## config.mk

```make
export PLATFORM = ihp-sg13g2
export DESIGN_NAME = chrom_loader_flat
export DESIGN_NICKNAME = d
export VERILOG_FILES = /design/src/rtl/genetico_pkg.sv /design/src/rtl/chrom_loader_if.sv /design/src/rtl/chrom_loader_sync_detect.sv /design/src/rtl/chrom_loader.sv /design/src/flat_wrapper.sv
export SDC_FILE = /design/constraint.sdc
export NUM_CORES = 1
export LEC_CHECK = 0
export ABC_AREA = 0
export BUFFER_PORTS_ARGS = -buffer_cell sg13g2_buf_2
export CORE_MARGIN = 25
export CORE_UTILIZATION = 58
export CTS_CLUSTER_SIZE = 5
export DETAILED_ROUTE_END_ITERATION = 10
export GPL_TIMING_DRIVEN = 0
export PLACE_DENSITY = 0.82
export SETUP_SLACK_MARGIN = 0.02
export SYNTH_ARGS = -nofsm -noshare
export SYNTH_HDL_FRONTEND = slang
export SYNTH_SLANG_ARGS = --single-unit
```

## constraint.sdc

```tcl
create_clock -name clk -period 1.4 [get_ports clk]
set_input_delay 0.14 -clock clk [delete_from_list [all_inputs] [get_ports clk]]
set_output_delay 0.14 -clock clk [all_outputs]
set_load 0.1 [all_outputs]
```

## src/rtl/genetico_pkg.sv

```systemverilog
// genetico_pkg: chromosome geometry, frame sync pattern and loader state type
package genetico_pkg;
  localparam int NUM_LE = 28;
  localparam int LE_W = 15;
  localparam int NUM_OUT = 8;
  localparam int OUT_W = 6;
  localparam logic [7:0] SYNC = 8'hA5;
  localparam int LES_W = NUM_LE * LE_W;
  localparam int OUTS_W = NUM_OUT * OUT_W;
  localparam int PAYLOAD_W = LES_W + OUTS_W;
  localparam int CNT_W = 9;
  typedef enum logic [1:0] {HUNT, LOAD, PAR, COMMIT} state_t;
endpackage

```

## src/rtl/chrom_loader_if.sv

```systemverilog
// chrom_loader_if: serial configuration stream with valid/ready handshake and abort
interface chrom_loader_if;
  logic ser_in;
  logic ser_valid;
  logic ser_ready;
  logic abort;
  modport master(output ser_in, ser_valid, abort, input ser_ready);
  modport slave(input ser_in, ser_valid, abort, output ser_ready);
endinterface

```

## src/rtl/chrom_loader_sync_detect.sv

```systemverilog
// sync_detect: 8-bit sliding window that flags SYNC including the bit being shifted in
module sync_detect
  import genetico_pkg::*;
(
  input  logic clk,
  input  logic rst,
  input  logic bit_in,
  input  logic shift_en,
  input  logic clr,
  output logic match
);
  logic [7:0] sr_q, sr_d, nxt;
  always_comb begin
    nxt = {sr_q[6:0], bit_in};
    sr_d = clr ? 8'h00 : shift_en ? nxt : sr_q;
    match = shift_en && (nxt == SYNC);
  end
  always_ff @(posedge clk) begin
    if (rst) sr_q <= '0;
    else sr_q <= sr_d;
  end
endmodule

```

## src/rtl/chrom_loader.sv

```systemverilog
// chrom_loader: deserialises sync-framed, parity-checked chromosome frames into the active configuration
module chrom_loader
  import genetico_pkg::*;
(
  input  logic clk,
  input  logic rst,
  chrom_loader_if.slave s,
  output logic [NUM_LE-1:0][LE_W-1:0] conf_les,
  output logic [NUM_OUT-1:0][OUT_W-1:0] conf_outs,
  output logic cfg_loaded,
  output logic cfg_done,
  output logic cfg_err,
  output logic busy
);
  state_t state_q, state_d;
  logic [CNT_W-1:0] cnt_q, cnt_d;
  logic par_q, par_d;
  logic [PAYLOAD_W-1:0] shadow_q, shadow_d;
  logic [NUM_LE-1:0][LE_W-1:0] les_q, les_d;
  logic [NUM_OUT-1:0][OUT_W-1:0] outs_q, outs_d;
  logic loaded_q, loaded_d, done_q, done_d, err_q, err_d;
  logic take, match;
  assign s.ser_ready = !rst && state_q != COMMIT;
  assign take = s.ser_valid && s.ser_ready && !s.abort;
  sync_detect u_sync (
    .clk(clk),
    .rst(rst),
    .bit_in(s.ser_in),
    .shift_en(take && state_q == HUNT),
    .clr(state_q != HUNT || s.abort),
    .match(match)
  );
  always_comb begin
    state_d = state_q;
    cnt_d = cnt_q;
    par_d = par_q;
    shadow_d = shadow_q;
    les_d = les_q;
    outs_d = outs_q;
    loaded_d = loaded_q;
    done_d = 1'b0;
    err_d = 1'b0;
    // abort may not interrupt the one-cycle commit
    if (s.abort && state_q != COMMIT) begin
      state_d = HUNT;
      cnt_d = '0;
      par_d = 1'b0;
      shadow_d = '0;
    end else begin
      case (state_q)
        HUNT: if (match) begin
          state_d = LOAD;
          cnt_d = '0;
          par_d = 1'b0;
        end
        LOAD: if (take) begin
          shadow_d = {shadow_q[PAYLOAD_W-2:0], s.ser_in};
          par_d = par_q ^ s.ser_in;
          if (cnt_q == CNT_W'(PAYLOAD_W - 1)) state_d = PAR;
          else cnt_d = cnt_q + 1'b1;
        end
        PAR: if (take) begin
          state_d = (s.ser_in ^ par_q) ? HUNT : COMMIT;
          err_d = s.ser_in ^ par_q;
        end
        COMMIT: begin
          les_d = shadow_q[PAYLOAD_W-1:OUTS_W];
          outs_d = shadow_q[OUTS_W-1:0];
          loaded_d = 1'b1;
          done_d = 1'b1;
          state_d = HUNT;
        end
        default: state_d = HUNT;
      endcase
    end
  end
  always_ff @(posedge clk) begin
    if (rst) begin
      state_q <= HUNT;
      cnt_q <= '0;
      par_q <= 1'b0;
      shadow_q <= '0;
      les_q <= '0;
      outs_q <= '0;
      loaded_q <= 1'b0;
      done_q <= 1'b0;
      err_q <= 1'b0;
    end else begin
      state_q <= state_d;
      cnt_q <= cnt_d;
      par_q <= par_d;
      shadow_q <= shadow_d;
      les_q <= les_d;
      outs_q <= outs_d;
      loaded_q <= loaded_d;
      done_q <= done_d;
      err_q <= err_d;
    end
  end
  assign conf_les = les_q;
  assign conf_outs = outs_q;
  assign cfg_loaded = loaded_q;
  assign cfg_done = done_q;
  assign cfg_err = err_q;
  assign busy = state_q != HUNT;
endmodule

```

## src/flat_wrapper.sv

```systemverilog
// flat-port wrapper written by rule: the top's interface ports become plain ports
module chrom_loader_flat import genetico_pkg::*;
  (clk, rst, conf_les, conf_outs, cfg_loaded, cfg_done, cfg_err, busy, s_ser_in, s_ser_valid, s_abort, s_ser_ready);
  chrom_loader_if s_i ();
  input  logic clk;
  input  logic rst;
  output logic [NUM_LE-1:0][LE_W-1:0] conf_les;
  output logic [NUM_OUT-1:0][OUT_W-1:0] conf_outs;
  output logic cfg_loaded;
  output logic cfg_done;
  output logic cfg_err;
  output logic busy;
  input wire logic [$bits(s_i.ser_in)-1:0] s_ser_in;
  input wire logic [$bits(s_i.ser_valid)-1:0] s_ser_valid;
  input wire logic [$bits(s_i.abort)-1:0] s_abort;
  output wire logic [$bits(s_i.ser_ready)-1:0] s_ser_ready;
  assign s_i.ser_in = s_ser_in;
  assign s_i.ser_valid = s_ser_valid;
  assign s_i.abort = s_abort;
  assign s_ser_ready = s_i.ser_ready;
  chrom_loader u_core (.clk(clk), .rst(rst), .s(s_i), .conf_les(conf_les), .conf_outs(conf_outs), .cfg_loaded(cfg_loaded), .cfg_done(cfg_done), .cfg_err(cfg_err), .busy(busy));
endmodule
```

==> metrics.yaml, run 1 <==
setup_path:
  path_class: "reg2reg"
  cp_cell_sequence: "buf_8 -> inv_4 -> nand3_1 -> buf_8 -> buf_16 -> buf_4 -> buf_8 -> buf_1 -> nand2_1 -> a21oi_2"
  critPathMostFrequentCell: "buf_8"
  r2r_setup_slack_ps: 8
  cp-start-kind: "flop"
  crit_path_end_kind: "flop"
  reg2reg_from: "u_core.state_q[1]"
  slowest_delay_ps: 180
  crit_buf_inv: 7
  slowest_stage: "dfrbpq_2"
  ff2ff_path_depth: 10
  arrival_ps: 1660
  required_ps: 1670
  r2r-end: "u_core.shadow_q[466]"
  critPathMaxFanout: 8
  critPathTopFamily: "buffers and inverters"
detailed_routing:
  wirelength_um: 170000
  drtAntennaViolNets: 0
  viasPerCell: 5.68
  drt_pass1_iterations: 5
  drc: 0
  wl_metal4_um: 8190
  num_vias: 32061
  wl_per_cell_um: 30.1
  first_iter_violations: 2034
  wl_metal3_um: 67500
  wl_metal2_um: 94000
placement:
  io_buffers: 474
  place_congestion: 0.554
  dp_hpwl_um: 117000
synthesis:
  synth_seq_cells: 958
  syn_avg_cell_area_um2: 20.1
  syn_inst: 3684
  synth_area_leaders: "dfrbpq_1 63%, nand2_1 9.2%, a21oi_2 8.2%"
  synth_area_mm2: 0.0742
  synth_area_leader_cell: "dfrbpq_1"
  yosysUniqueCellTypes: 30
  synth_top_area_share_pct: 63.3
  seq_area_frac_synth_pct: 63.3
  synth.yosys.warnings: 1
run_status:
  status: "finished with violations"
  violations: "max-fanout violations"
worst_hold_path:
  hold_path_depth: 5
  min_to: "u_core.cnt_q[6]"
  hp-class: "in2reg"
  min-delay-start: "rst"
global_routing:
  grt_pass1_wl_um: 243000
  grt_max_degree: 17
  grt_usage_pct: 12.4
  overflow: 0
  antenna_found_initial: 1
  grt_pass1_vias: 31916
floorplan:
  core_area_mm2: 0.127
  die-area_mm2: 0.166
  die_x_um: 408
  boundaryPins: 478
  die_h_um: 408
  start_util_pct: 58.5
  rows: 94
  taps: 0
power:
  switching_share_pct: 14.8
  irDropWorstVdd_v: 0.0204
  p_sw_mw: 10.8
  clkPwrFrac_pct: 47.8
  leakagePower_nw: 2600
  seq_power_share_pct: 50.7
  combPwrFrac_pct: 1.4
  cellPowerDensity_mw_per_mm2: 719
  p_int_mw: 62.4
cts:
  cts_buffers: 241
  clock-sinks: 958
  clk_latency_ps: 410
  cts_tree: "built"
  clk_path_buf_depth: 4
  root_buffer: "buf_16"
  cts_htree_levels: 5
  clkTransAtPathRegs_ps: 20
final_layout:
  antenna_cells: 0
  area.growth.synth_to_final_pct: 37.1
  drive_above_1_share_pct: 31.1
  nets: 5652
  final_util_pct: 80.2
sta:
  drv_fanout: 1
  max_freq_ghz: 0.719
  slew_headroom_pct: 88.0
  setup_tns_ps: 0
  hold_viol_final: 0
  setup_viol: 0
  rsz0062_at_grt: "true"
  drv_slew: 0
  fin_crit_sh_pct: 99.4
  max_slew.worst_pin.slew_ps: 301
  post-route-min-period_ps: 1390
  clock_skew_ps: 9.44
flow_run:
  cap_violations: 0
[power by group through the flow]
stage	Sequential, mW	Combinational, mW	Clock [mW]
3_3_place_gp	37.4	0.731	0
5_1_grt	37.1	1.16	36.2
3_5_place_dp	37.4	0.818	0
4_1_cts	37.1	0.918	35.0
2_1_floorplan	37.4	0.606	0
6_report	37.1	1.06	35.0
[cell type report]
class | instances | area [um2]
plain buffers | 276 | 5610
clock buffers | 241 | 10900
clock inverters | 1 | 7.26
fillers | 4145 | 25100
inverters | 484 | 2640
multi-input cells | 1965 | 19900
flip-flops and latches | 958 | 46900
tie cells | 958 | 6950
repair buffers | 763 | 8750
[cell usage after synthesis, drive strengths merged]
| library cell | number |
|---|---|
| mux2 | 1 |
| dfrbpq | 958 |
| nor2 | 12 |
| nand2 | 945 |
| nor4 | 1 |
| a21o | 3 |
| o21ai | 14 |
| tiehi | 1 |
| a21oi | 486 |
| and3 | 1 |
| xor2 | 1 |
| or3 | 3 |
| buf | 276 |
| nor2b | 5 |
| nand4 | 4 |
| nand3b | 1 |
| a221oi | 2 |
| inv | 484 |
| nor3 | 5 |
| nand3 | 7 |
| a22oi | 469 |
| and2 | 5 |
[worst register-to-register path, stage delays in order (launching register included)]
cell and delay, ps:
dfrbpq_2 180, buf_8 80, inv_4 40, nand3_1 60
buf_8 100, buf_16 80, buf_4 160, buf_8 110
buf_1 170, nand2_1 150, a21oi_2 110
[how the worst max path moves through the flow]
stage	end	slack [ps]	depth (start not counted)	from
finish	u_core.shadow_q[466]	8	10	u_core.state_q[1]
global route	s_ser_ready	-80	8	u_core.state_q[1]
CTS	s_ser_ready	-60	8	u_core.state_q[0]
detailed placement	u_core.shadow_q[139]	-1070	14	s_abort
global placement	s_ser_ready	20	6	u_core.state_q[0]
floorplan	u_core.u_sync.sr_q[1]	40	7	u_core.state_q[0]
[what timing repair did]
item / CTS / global route
setup endpoints to repair: 911 / 725
pin swaps: 2 / 10
setup buffers: 9 / 15
hold buffers: 4 / 0
resized for setup: 336 / 311
gates cloned: 0 / 0
hold endpoints to repair: 7 / 0
[through the flow]
step                      total power [mW]  setup WS [ps]  hold WS, ps  area [um2]  cells
after floorplan                       38.0           40.9          250       81200   4641
after global placement                38.1           17.8          266       85500   5115
after detailed placement              38.2          -1070          269       87400   5376
after CTS                             73.0          -60.5         7.35       99900   5631
after global routing                  74.5          -82.6         33.5      102000   5646
final                                 73.2           8.39         76.0      102000   5646
[state kept, by name (all words and copies together) (netlist names)]
signal,flops
u_core.conf_les,420
u_core.cfg_loaded,1
u_core.cfg_done,1
u_core.state_q,2
u_core.cnt_q,9
u_core.par_q,1
u_core.shadow_q,468
u_core.cfg_err,1
u_core.conf_outs,48
u_core.u_sync.sr_q,7
[routing by layer]
metal	GRT usage (%)	part of all wire [%]
Metal4	0.497	4.8
Metal5	0	0.024
Metal2	32.6	55
Metal3	18.1	40
[kinds of logic after synthesis]
| family | Yosys count | share of synthesized area [%] |
|---|---|---|
| DFF | 958 | 63.3 |
| other | 1 | 0.00978 |
| muxes | 1 | 0.0245 |
| xor gates and xnor gates | 1 | 0.0196 |
| AOI/OAI and AO/OA | 974 | 16.1 |
| and+or+nand+nor | 989 | 9.82 |
| buffers and inverters | 760 | 10.7 |
[cells in the final DEF, fill, tap and decap left out]
| cell type | count |
|---|---|
| buf_4 | 76 |
| inv_2 | 2 |
| a221oi_1 | 2 |
| tiehi | 958 |
| nand2_1 | 776 |
| nor4_1 | 1 |
| mux2_1 | 1 |
| nor2_1 | 8 |
| or3_1 | 3 |
| dfrbpq_1 | 956 |
| inv_1 | 482 |
| a22oi_1 | 469 |
| buf_16 | 321 |
| dfrbpq_2 | 2 |
| nor3_1 | 5 |
| a21oi_1 | 67 |
| buf_8 | 124 |
| a21o_1 | 3 |
| xor2_1 | 1 |
| nand2_2 | 169 |
| and3_1 | 1 |
| nor2_2 | 4 |
| nand3_1 | 7 |
| inv_4 | 1 |
| and2_1 | 5 |
| buf_1 | 115 |
| nor2b_1 | 5 |
| a21oi_2 | 419 |
| nand3b_1 | 1 |
| nand4_1 | 4 |
| o21ai_1 | 14 |
| dlygate4sd3_1 | 4 |
| buf_2 | 640 |
Note: power is estimated with default switching activity, not from simulation.
==> run 2, diff against run 1 <==
--- a/config.mk
+++ b/config.mk
@@ -5,7 +5,7 @@
 export SDC_FILE = /design/constraint.sdc
 export NUM_CORES = 1
 export LEC_CHECK = 0
-export ABC_AREA = 0
+export ABC_AREA = 1
 export BUFFER_PORTS_ARGS = -buffer_cell sg13g2_buf_2
 export CORE_MARGIN = 25
 export CORE_UTILIZATION = 58
@@ -14,6 +14,7 @@
 export GPL_TIMING_DRIVEN = 0
 export PLACE_DENSITY = 0.82
 export SETUP_SLACK_MARGIN = 0.02
+export SLEW_MARGIN = 20
 export SYNTH_ARGS = -nofsm -noshare
 export SYNTH_HDL_FRONTEND = slang
 export SYNTH_SLANG_ARGS = --single-unit
==> metrics.yaml, run 2 <==
final_layout:
  largest_reg_flops: 468  # unchanged
  antenna_cells: 0  # unchanged
  largest-register: "u_core.shadow_q"
  final_common_cell: "tiehi"
  final_util_pct: 82.1  # +1.9 points
  nets: 5988  # +5.9%
  drive_above_1_share_pct: 22.3  # -8.9 points
  final_cell_mix: "958 x tiehi, 956 x dfrbpq_1, 944 x o21ai_1"
  area.growth.synth_to_final_pct: 40.0
sta:
  setup_slack_ps: -10.8  # -19.1 ps
  holdWs_ps: 90.0  # +14.0 ps
  post-route-min-period_ps: 1410  # +19.1 ps
  fin_crit_sh_pct: 101  # +1.4 points
  hold_viol_final: 0  # unchanged
  rsz0062_at_grt: "true"
  slew_headroom_pct: 86.7  # -1.3 points
  clock_skew_ps: 10.8  # +1.33 ps
  drv_slew: 0  # unchanged
  setup_viol: 1  # +1
  drv_fanout: 1  # unchanged
  max_freq_ghz: 0.709  # -1.4%
  max_slew.worst_pin.slew_ps: 334  # +33.3 ps
power:
  leakagePower_nw: 2470  # -5.3%
  cellPowerDensity_mw_per_mm2: 718  # -0.21%
  irDropWorstVdd_v: 0.0200  # -2.2%
synthesis:
  yosysMostFrequentCell: "dfrbpq_1"
  synth_area_leaders: "dfrbpq_1 64%, o21ai_1 12%, inv_1 5.8%"
  synth_top_area_share_pct: 64.3  # +1.0 points
  yosysUniqueCellTypes: 27  # -10%
  synth_seq_cells: 958  # unchanged
  synth.yosys.warnings: 1  # unchanged
  synth_common_cells: "958 x dfrbpq_1, 944 x o21ai_1, 772 x inv_1"
  synth_area_leader_cell: "dfrbpq_1"
  seq_area_frac_synth_pct: 64.3  # +1.0 points
  synth_area_mm2: 0.0730  # -1.6%
  synthFlopType: "dfrbpq_1"
  syn_inst: 3997  # +8.5%
  syn_avg_cell_area_um2: 18.3  # -9.3%
cts:
  cts_tree: "built"
  clock-sinks: 958  # unchanged
  clkTransAtPathRegs_ps: 20  # about the same
  cts_htree_levels: 5  # unchanged
  cts_buffers: 241  # unchanged
  clk_latency_ps: 420  # about the same
  clk_path_buf_depth: 4  # unchanged
  root_buffer: "buf_16"
run_status:
  violations: "max-fanout violations, negative setup slack"
  status: "finished with violations"
floorplan:
  start_util_pct: 58.6  # +0.16 points
  rows: 93  # -1.1%
  taps: 0  # unchanged
  die-area_mm2: 0.164  # -1.4%
  die_x_um: 405  # -0.70%
  die_h_um: 405  # -0.70%
  core_area_mm2: 0.125  # -1.9%
  boundaryPins: 478  # unchanged
setup_path:
  slowest_stage: "dfrbpq_2"
  cp-start-kind: "flop"
  arrival_ps: 1680  # +20 ps
  slowest_delay_ps: 210  # +30 ps
  r2r-end: "u_core.shadow_q[10]"
  r2r_setup_slack_ps: -10  # -20 ps
  reg2reg_from: "u_core.state_q[0]"
  ff2ff_path_depth: 13  # +3
  critPathMostFrequentCell: "buf_16"
  critPathMaxFanout: 8  # unchanged
  cp_cell_sequence: "buf_16 -> nand2_2 -> nor2_2 -> nor2_2 -> buf_8 -> inv_16 -> buf_16 -> buf_16 -> buf_8 -> buf_2 -> buf_2 -> o21ai_1 -> a21oi_1"
  crit_path_end_kind: "flop"
  required_ps: 1670  # about the same
  cp-startpoint: "u_core.state_q[0]"
  path_class: "reg2reg"
global_routing:
  overflow: 0  # unchanged
  grt_usage_pct: 13.6  # +1.2 points
  grt_pass1_vias: 33296  # +4.3%
  antenna_found_initial: 0  # -1
  grt_pass1_wl_um: 260000  # +6.8%
  grt_max_degree: 17  # unchanged
detailed_routing:
  num_vias: 34628  # +8.0%
  wl_per_cell_um: 31.1  # +3.6%
  drtAntennaViolNets: 0  # unchanged
  drt_pass1_iterations: 5  # unchanged
  drc: 0  # unchanged
  first_iter_violations: 2773  # +36%
  viasPerCell: 5.79  # +1.9%
  wirelength_um: 186000  # +9.8%
placement:
  io_buffers: 474  # unchanged
  dp_hpwl_um: 124000  # +5.8%
  place_congestion: 0.576  # +4.0%
flow_run:
  cap_violations: 0  # unchanged
worst_hold_path:
  min_to: "u_core.u_sync.sr_q[6]"
  min-delay-start: "s_abort"
  hold_path_depth: 5  # unchanged
  hp-class: "in2reg"
## run 2: worst max-delay path by stage
stage                           end  slack, ps  depth (start not counted)
6_report        u_core.shadow_q[10]        -10                         13
5_1_grt         u_core.shadow_q[10]        -80                         13
4_1_cts        u_core.shadow_q[360]        -40                         15
3_5_place_dp   u_core.conf_les[354]      -1010                         12
3_3_place_gp   u_core.conf_les[103]        -20                          8
2_1_floorplan  u_core.conf_outs[10]        150                          7
## run 2: logic make-up (layout without fill, tap and decap cells)
logic type,Yosys count,count (layout),synth area share [%]
flip-flops,958,958,64.3
XOR/XNOR,1,1,0.0199
AND/OR/NAND/NOR,558,558,5.68
other,1,958,0.00994
AO/OA/AOI/OAI,1431,1431,18.1
buffers and inverters,1048,2076,11.9
## run 2: where the power goes
part           internal (mW)  total, mW  switching [mW]
logic                  0.376       1.22           0.845
registers               37.1       37.1         0.00360
clock network           25.0       35.1            10.1
total                   62.5       73.4            11.0
## run 2: metrics by stage
stage / total power, mW / TNS (ps) / cells / worst slack [ps] / cell area (um2)
3_3_place_gp: 38.2 / -34.1 / 5428 / -23.3 / 84300
5_1_grt: 74.6 / -1460 / 5982 / -80.0 / 102000
3_5_place_dp: 38.3 / -649170 / 5682 / -1010 / 86100
4_1_cts: 73.0 / -117 / 5967 / -37.8 / 100000
6_report: 73.4 / -10.8 / 5982 / -10.8 / 102000
2_1_floorplan: 38.1 / 0 / 4954 / 152 / 80000
## run 2: timing repair
item / 4_1_cts / 5_1_grt
setup endpoints to repair: 944 / 830
hold buffers: 5 / 0
gates resized for setup: 450 / 232
pin swaps: 28 / 23
hold endpoints to repair: 5 / 0
setup buffers: 38 / 21
## run 2: final cells by class
cell class	count	area, um2
timing repair buffer	789	9830
inverter	776	4310
clock inverter	1	7.26
multi-input combinational	1990	17600
clock buffer	241	10900
sequential	958	46900
tie	958	6950
buffer	269	5660
fill	3898	22300
## run 2: critical path: cells and delay by family (launching register included)
kind / cells / cell delay (ps)
and+or+nand+nor: 3 / 200
AOI/OAI and AO/OA: 2 / 230
buffers and inverters: 8 / 650
DFF: 1 / 210
## run 2: per-layer routing
layer	routed length [um]	vias to the layer above	GRT usage (%)	share of wire (%)
Metal1	-	16600	-	-
Metal2	97500	16239	34.8	52
Metal3	75000	1772	20.2	40
Metal4	13800	17	0.902	7.4
Metal5	79	-	0	0.042
==> run 3, diff against run 2 <==
--- a/config.mk
+++ b/config.mk
@@ -6,7 +6,7 @@
 export NUM_CORES = 1
 export LEC_CHECK = 0
 export ABC_AREA = 1
-export BUFFER_PORTS_ARGS = -buffer_cell sg13g2_buf_2
+export BUFFER_PORTS_ARGS = -buffer_cell sg13g2_buf_1
 export CORE_MARGIN = 25
 export CORE_UTILIZATION = 58
 export CTS_CLUSTER_SIZE = 5
==> metrics.yaml, run 3 (synthesized netlist as in run 2, its figures left out) <==
run_status:
  status: "finished with violations"
  violations: "max-fanout violations"
floorplan:
  rows: 93  # unchanged
  core_area_mm2: 0.125  # unchanged
  taps: 0  # unchanged
  start_util_pct: 58.6  # unchanged
  die_x_um: 405  # unchanged
  boundaryPins: 478  # unchanged
  die-area_mm2: 0.164  # unchanged
  die_h_um: 405  # unchanged
detailed_routing:
  wirelength_um: 175000  # -6.0%
  viasPerCell: 5.59  # -3.4%
  num_vias: 33270  # -3.9%
  wl_per_cell_um: 29.4  # -5.5%
  drt_pass1_iterations: 5  # unchanged
  drc: 0  # unchanged
  first_iter_violations: 2447  # -12%
  drtAntennaViolNets: 0  # unchanged
cts:
  cts_tree: "built"
  clk_path_buf_depth: 4  # unchanged
  clock-sinks: 958  # unchanged
  clk_latency_ps: 410  # about the same
  cts_buffers: 241  # unchanged
  cts_htree_levels: 5  # unchanged
  root_buffer: "buf_16"
  clkTransAtPathRegs_ps: 20  # about the same
setup_path:
  slowest_delay_ps: 200  # about the same
  cp-start-kind: "flop"
  slowest_stage: "dfrbpq_2"
  crit_path_end_kind: "flop"
  cp_cell_sequence: "buf_8 -> nand2_2 -> nor2_2 -> nor2_2 -> buf_8 -> inv_16 -> buf_8 -> buf_8 -> buf_2 -> buf_4 -> o21ai_1 -> a21oi_1"
  critPathMaxFanout: 8  # unchanged
  path_class: "reg2reg"
  required_ps: 1660  # about the same
  ff2ff_path_depth: 12  # -1
  arrival_ps: 1660  # -20 ps
  critPathMostFrequentCell: "buf_8"
final_layout:
  largest_reg_flops: 468  # unchanged
  final_util_pct: 79.5  # -2.6 points
  instances_no_fill: 5950  # -0.53%
  finalInstanceArea_mm2: 0.0990  # -3.2%
  nets: 5956  # -0.53%
  final_cell_mix: "958 x tiehi, 956 x dfrbpq_1, 944 x o21ai_1"
  final_common_cell: "tiehi"
  area.growth.synth_to_final_pct: 35.6
  antenna_cells: 0  # unchanged
  largest-register: "u_core.shadow_q"
  drive_above_1_share_pct: 13.4  # -8.9 points
flow_run:
  cap_violations: 0  # unchanged
sta:
  hold_viol_final: 0  # unchanged
  drv_fanout: 1  # unchanged
  max_freq_ghz: 0.715  # +0.84%
  fin_crit_sh_pct: 99.9  # -0.84 points
  drv_slew: 0  # unchanged
  clock_skew_ps: 11.4  # +0.644 ps
  rsz0062_at_grt: "true"
  max_slew.worst_pin.slew_ps: 540  # +206 ps
  setup_viol: 0  # -1
  holdWs_ps: 92.9  # +2.87 ps
  slew_headroom_pct: 78.5  # -8.2 points
  post-route-min-period_ps: 1400  # -11.8 ps
power:
  cellPowerDensity_mw_per_mm2: 739  # +3.0%
  leakagePower_nw: 2500  # +1.2%
  irDropWorstVdd_v: 0.0332  # +66%
global_routing:
  antenna_found_initial: 0  # unchanged
  grt_pass1_vias: 32751  # -1.6%
  grt_pass1_wl_um: 251000  # -3.1%
  grt_usage_pct: 13.2  # -0.44 points
  grt_max_degree: 17  # unchanged
  overflow: 0  # unchanged
placement:
  io_buffers: 474  # unchanged
  dp_hpwl_um: 124000  # +0.13%
  place_congestion: 0.575  # -0.16%
  dp_cells: 5682  # unchanged
  placed_area_mm2: 0.0853  # -1.0%
worst_hold_path:
  hp-class: "in2reg"
  hold_path_depth: 5  # unchanged
==> run 3: cell types whose count changed in the layout (fill, tap and decap cells not counted), sizes merged <==
cell,previous run,this run
buf,1294,1262
==> run 3: what timing repair did <==
action / 4_1_cts / 5_1_grt
resized for setup: 293 / 167
endpoints found under the setup margin: 939 / 772
setup buffers: 10 / 14
hold buffers: 5 / 0
hold endpoints to repair: 5 / 0
pin swaps: 9 / 17
==> run 3: cell type report <==
class | count | area (um2)
flip-flops and latches | 958 | 46900
multi-input cells | 1990 | 17500
fillers | 4416 | 25500
clock inverters | 1 | 7.26
repair buffers | 756 | 7420
plain buffers | 270 | 4980
inverters | 776 | 4280
clock buffers | 241 | 10900
tie cells | 958 | 6950
==> run 3: worst max-delay path, delay by kind of cell, from the launching register on <==
kind	cells	cell delay (ps)
and+or+nand+nor	3	220
DFF	1	200
AOI/OAI and AO/OA	2	220
buffers and inverters	7	610
==> run 3: routing by layer <==
metal	routed length (um)	vias to the layer above	global-route usage (%)
Metal1	-	16544	-
Metal2	93100	15418	33.7
Metal3	71400	1294	19.6
Metal4	10500	14	0.752
Metal5	102	-	0
==> run 3: where the power goes <==
part	internal [mW]	switching, mW	total, mW
Combinational	0.347	0.810	1.16
Clock	25.0	9.96	34.9
Sequential	37.1	0.00345	37.1
Total	62.4	10.8	73.2
==> run 3: path summary, 6_finish.rpt <==
kind / slack (ps) / from / endpoint
min reg2reg: 280 / u_core.shadow_q[462] / u_core.conf_les[414]
max: 1 / u_core.state_q[0] / u_core.shadow_q[257]
min: 90 / s_abort / u_core.u_sync.sr_q[6]
max reg2reg: 1 / u_core.state_q[0] / u_core.shadow_q[257]
==> run 3: per-stage QoR <==
stage	power [mW]	worst slack, ps	setup TNS (ps)
2_1_floorplan	38.1	152	0
3_3_place_gp	38.2	-28.2	-48.4
3_5_place_dp	38.3	-939	-572930
4_1_cts	73.0	14.6	0
5_1_grt	74.4	-45.6	-489
6_report	73.2	1.06	0
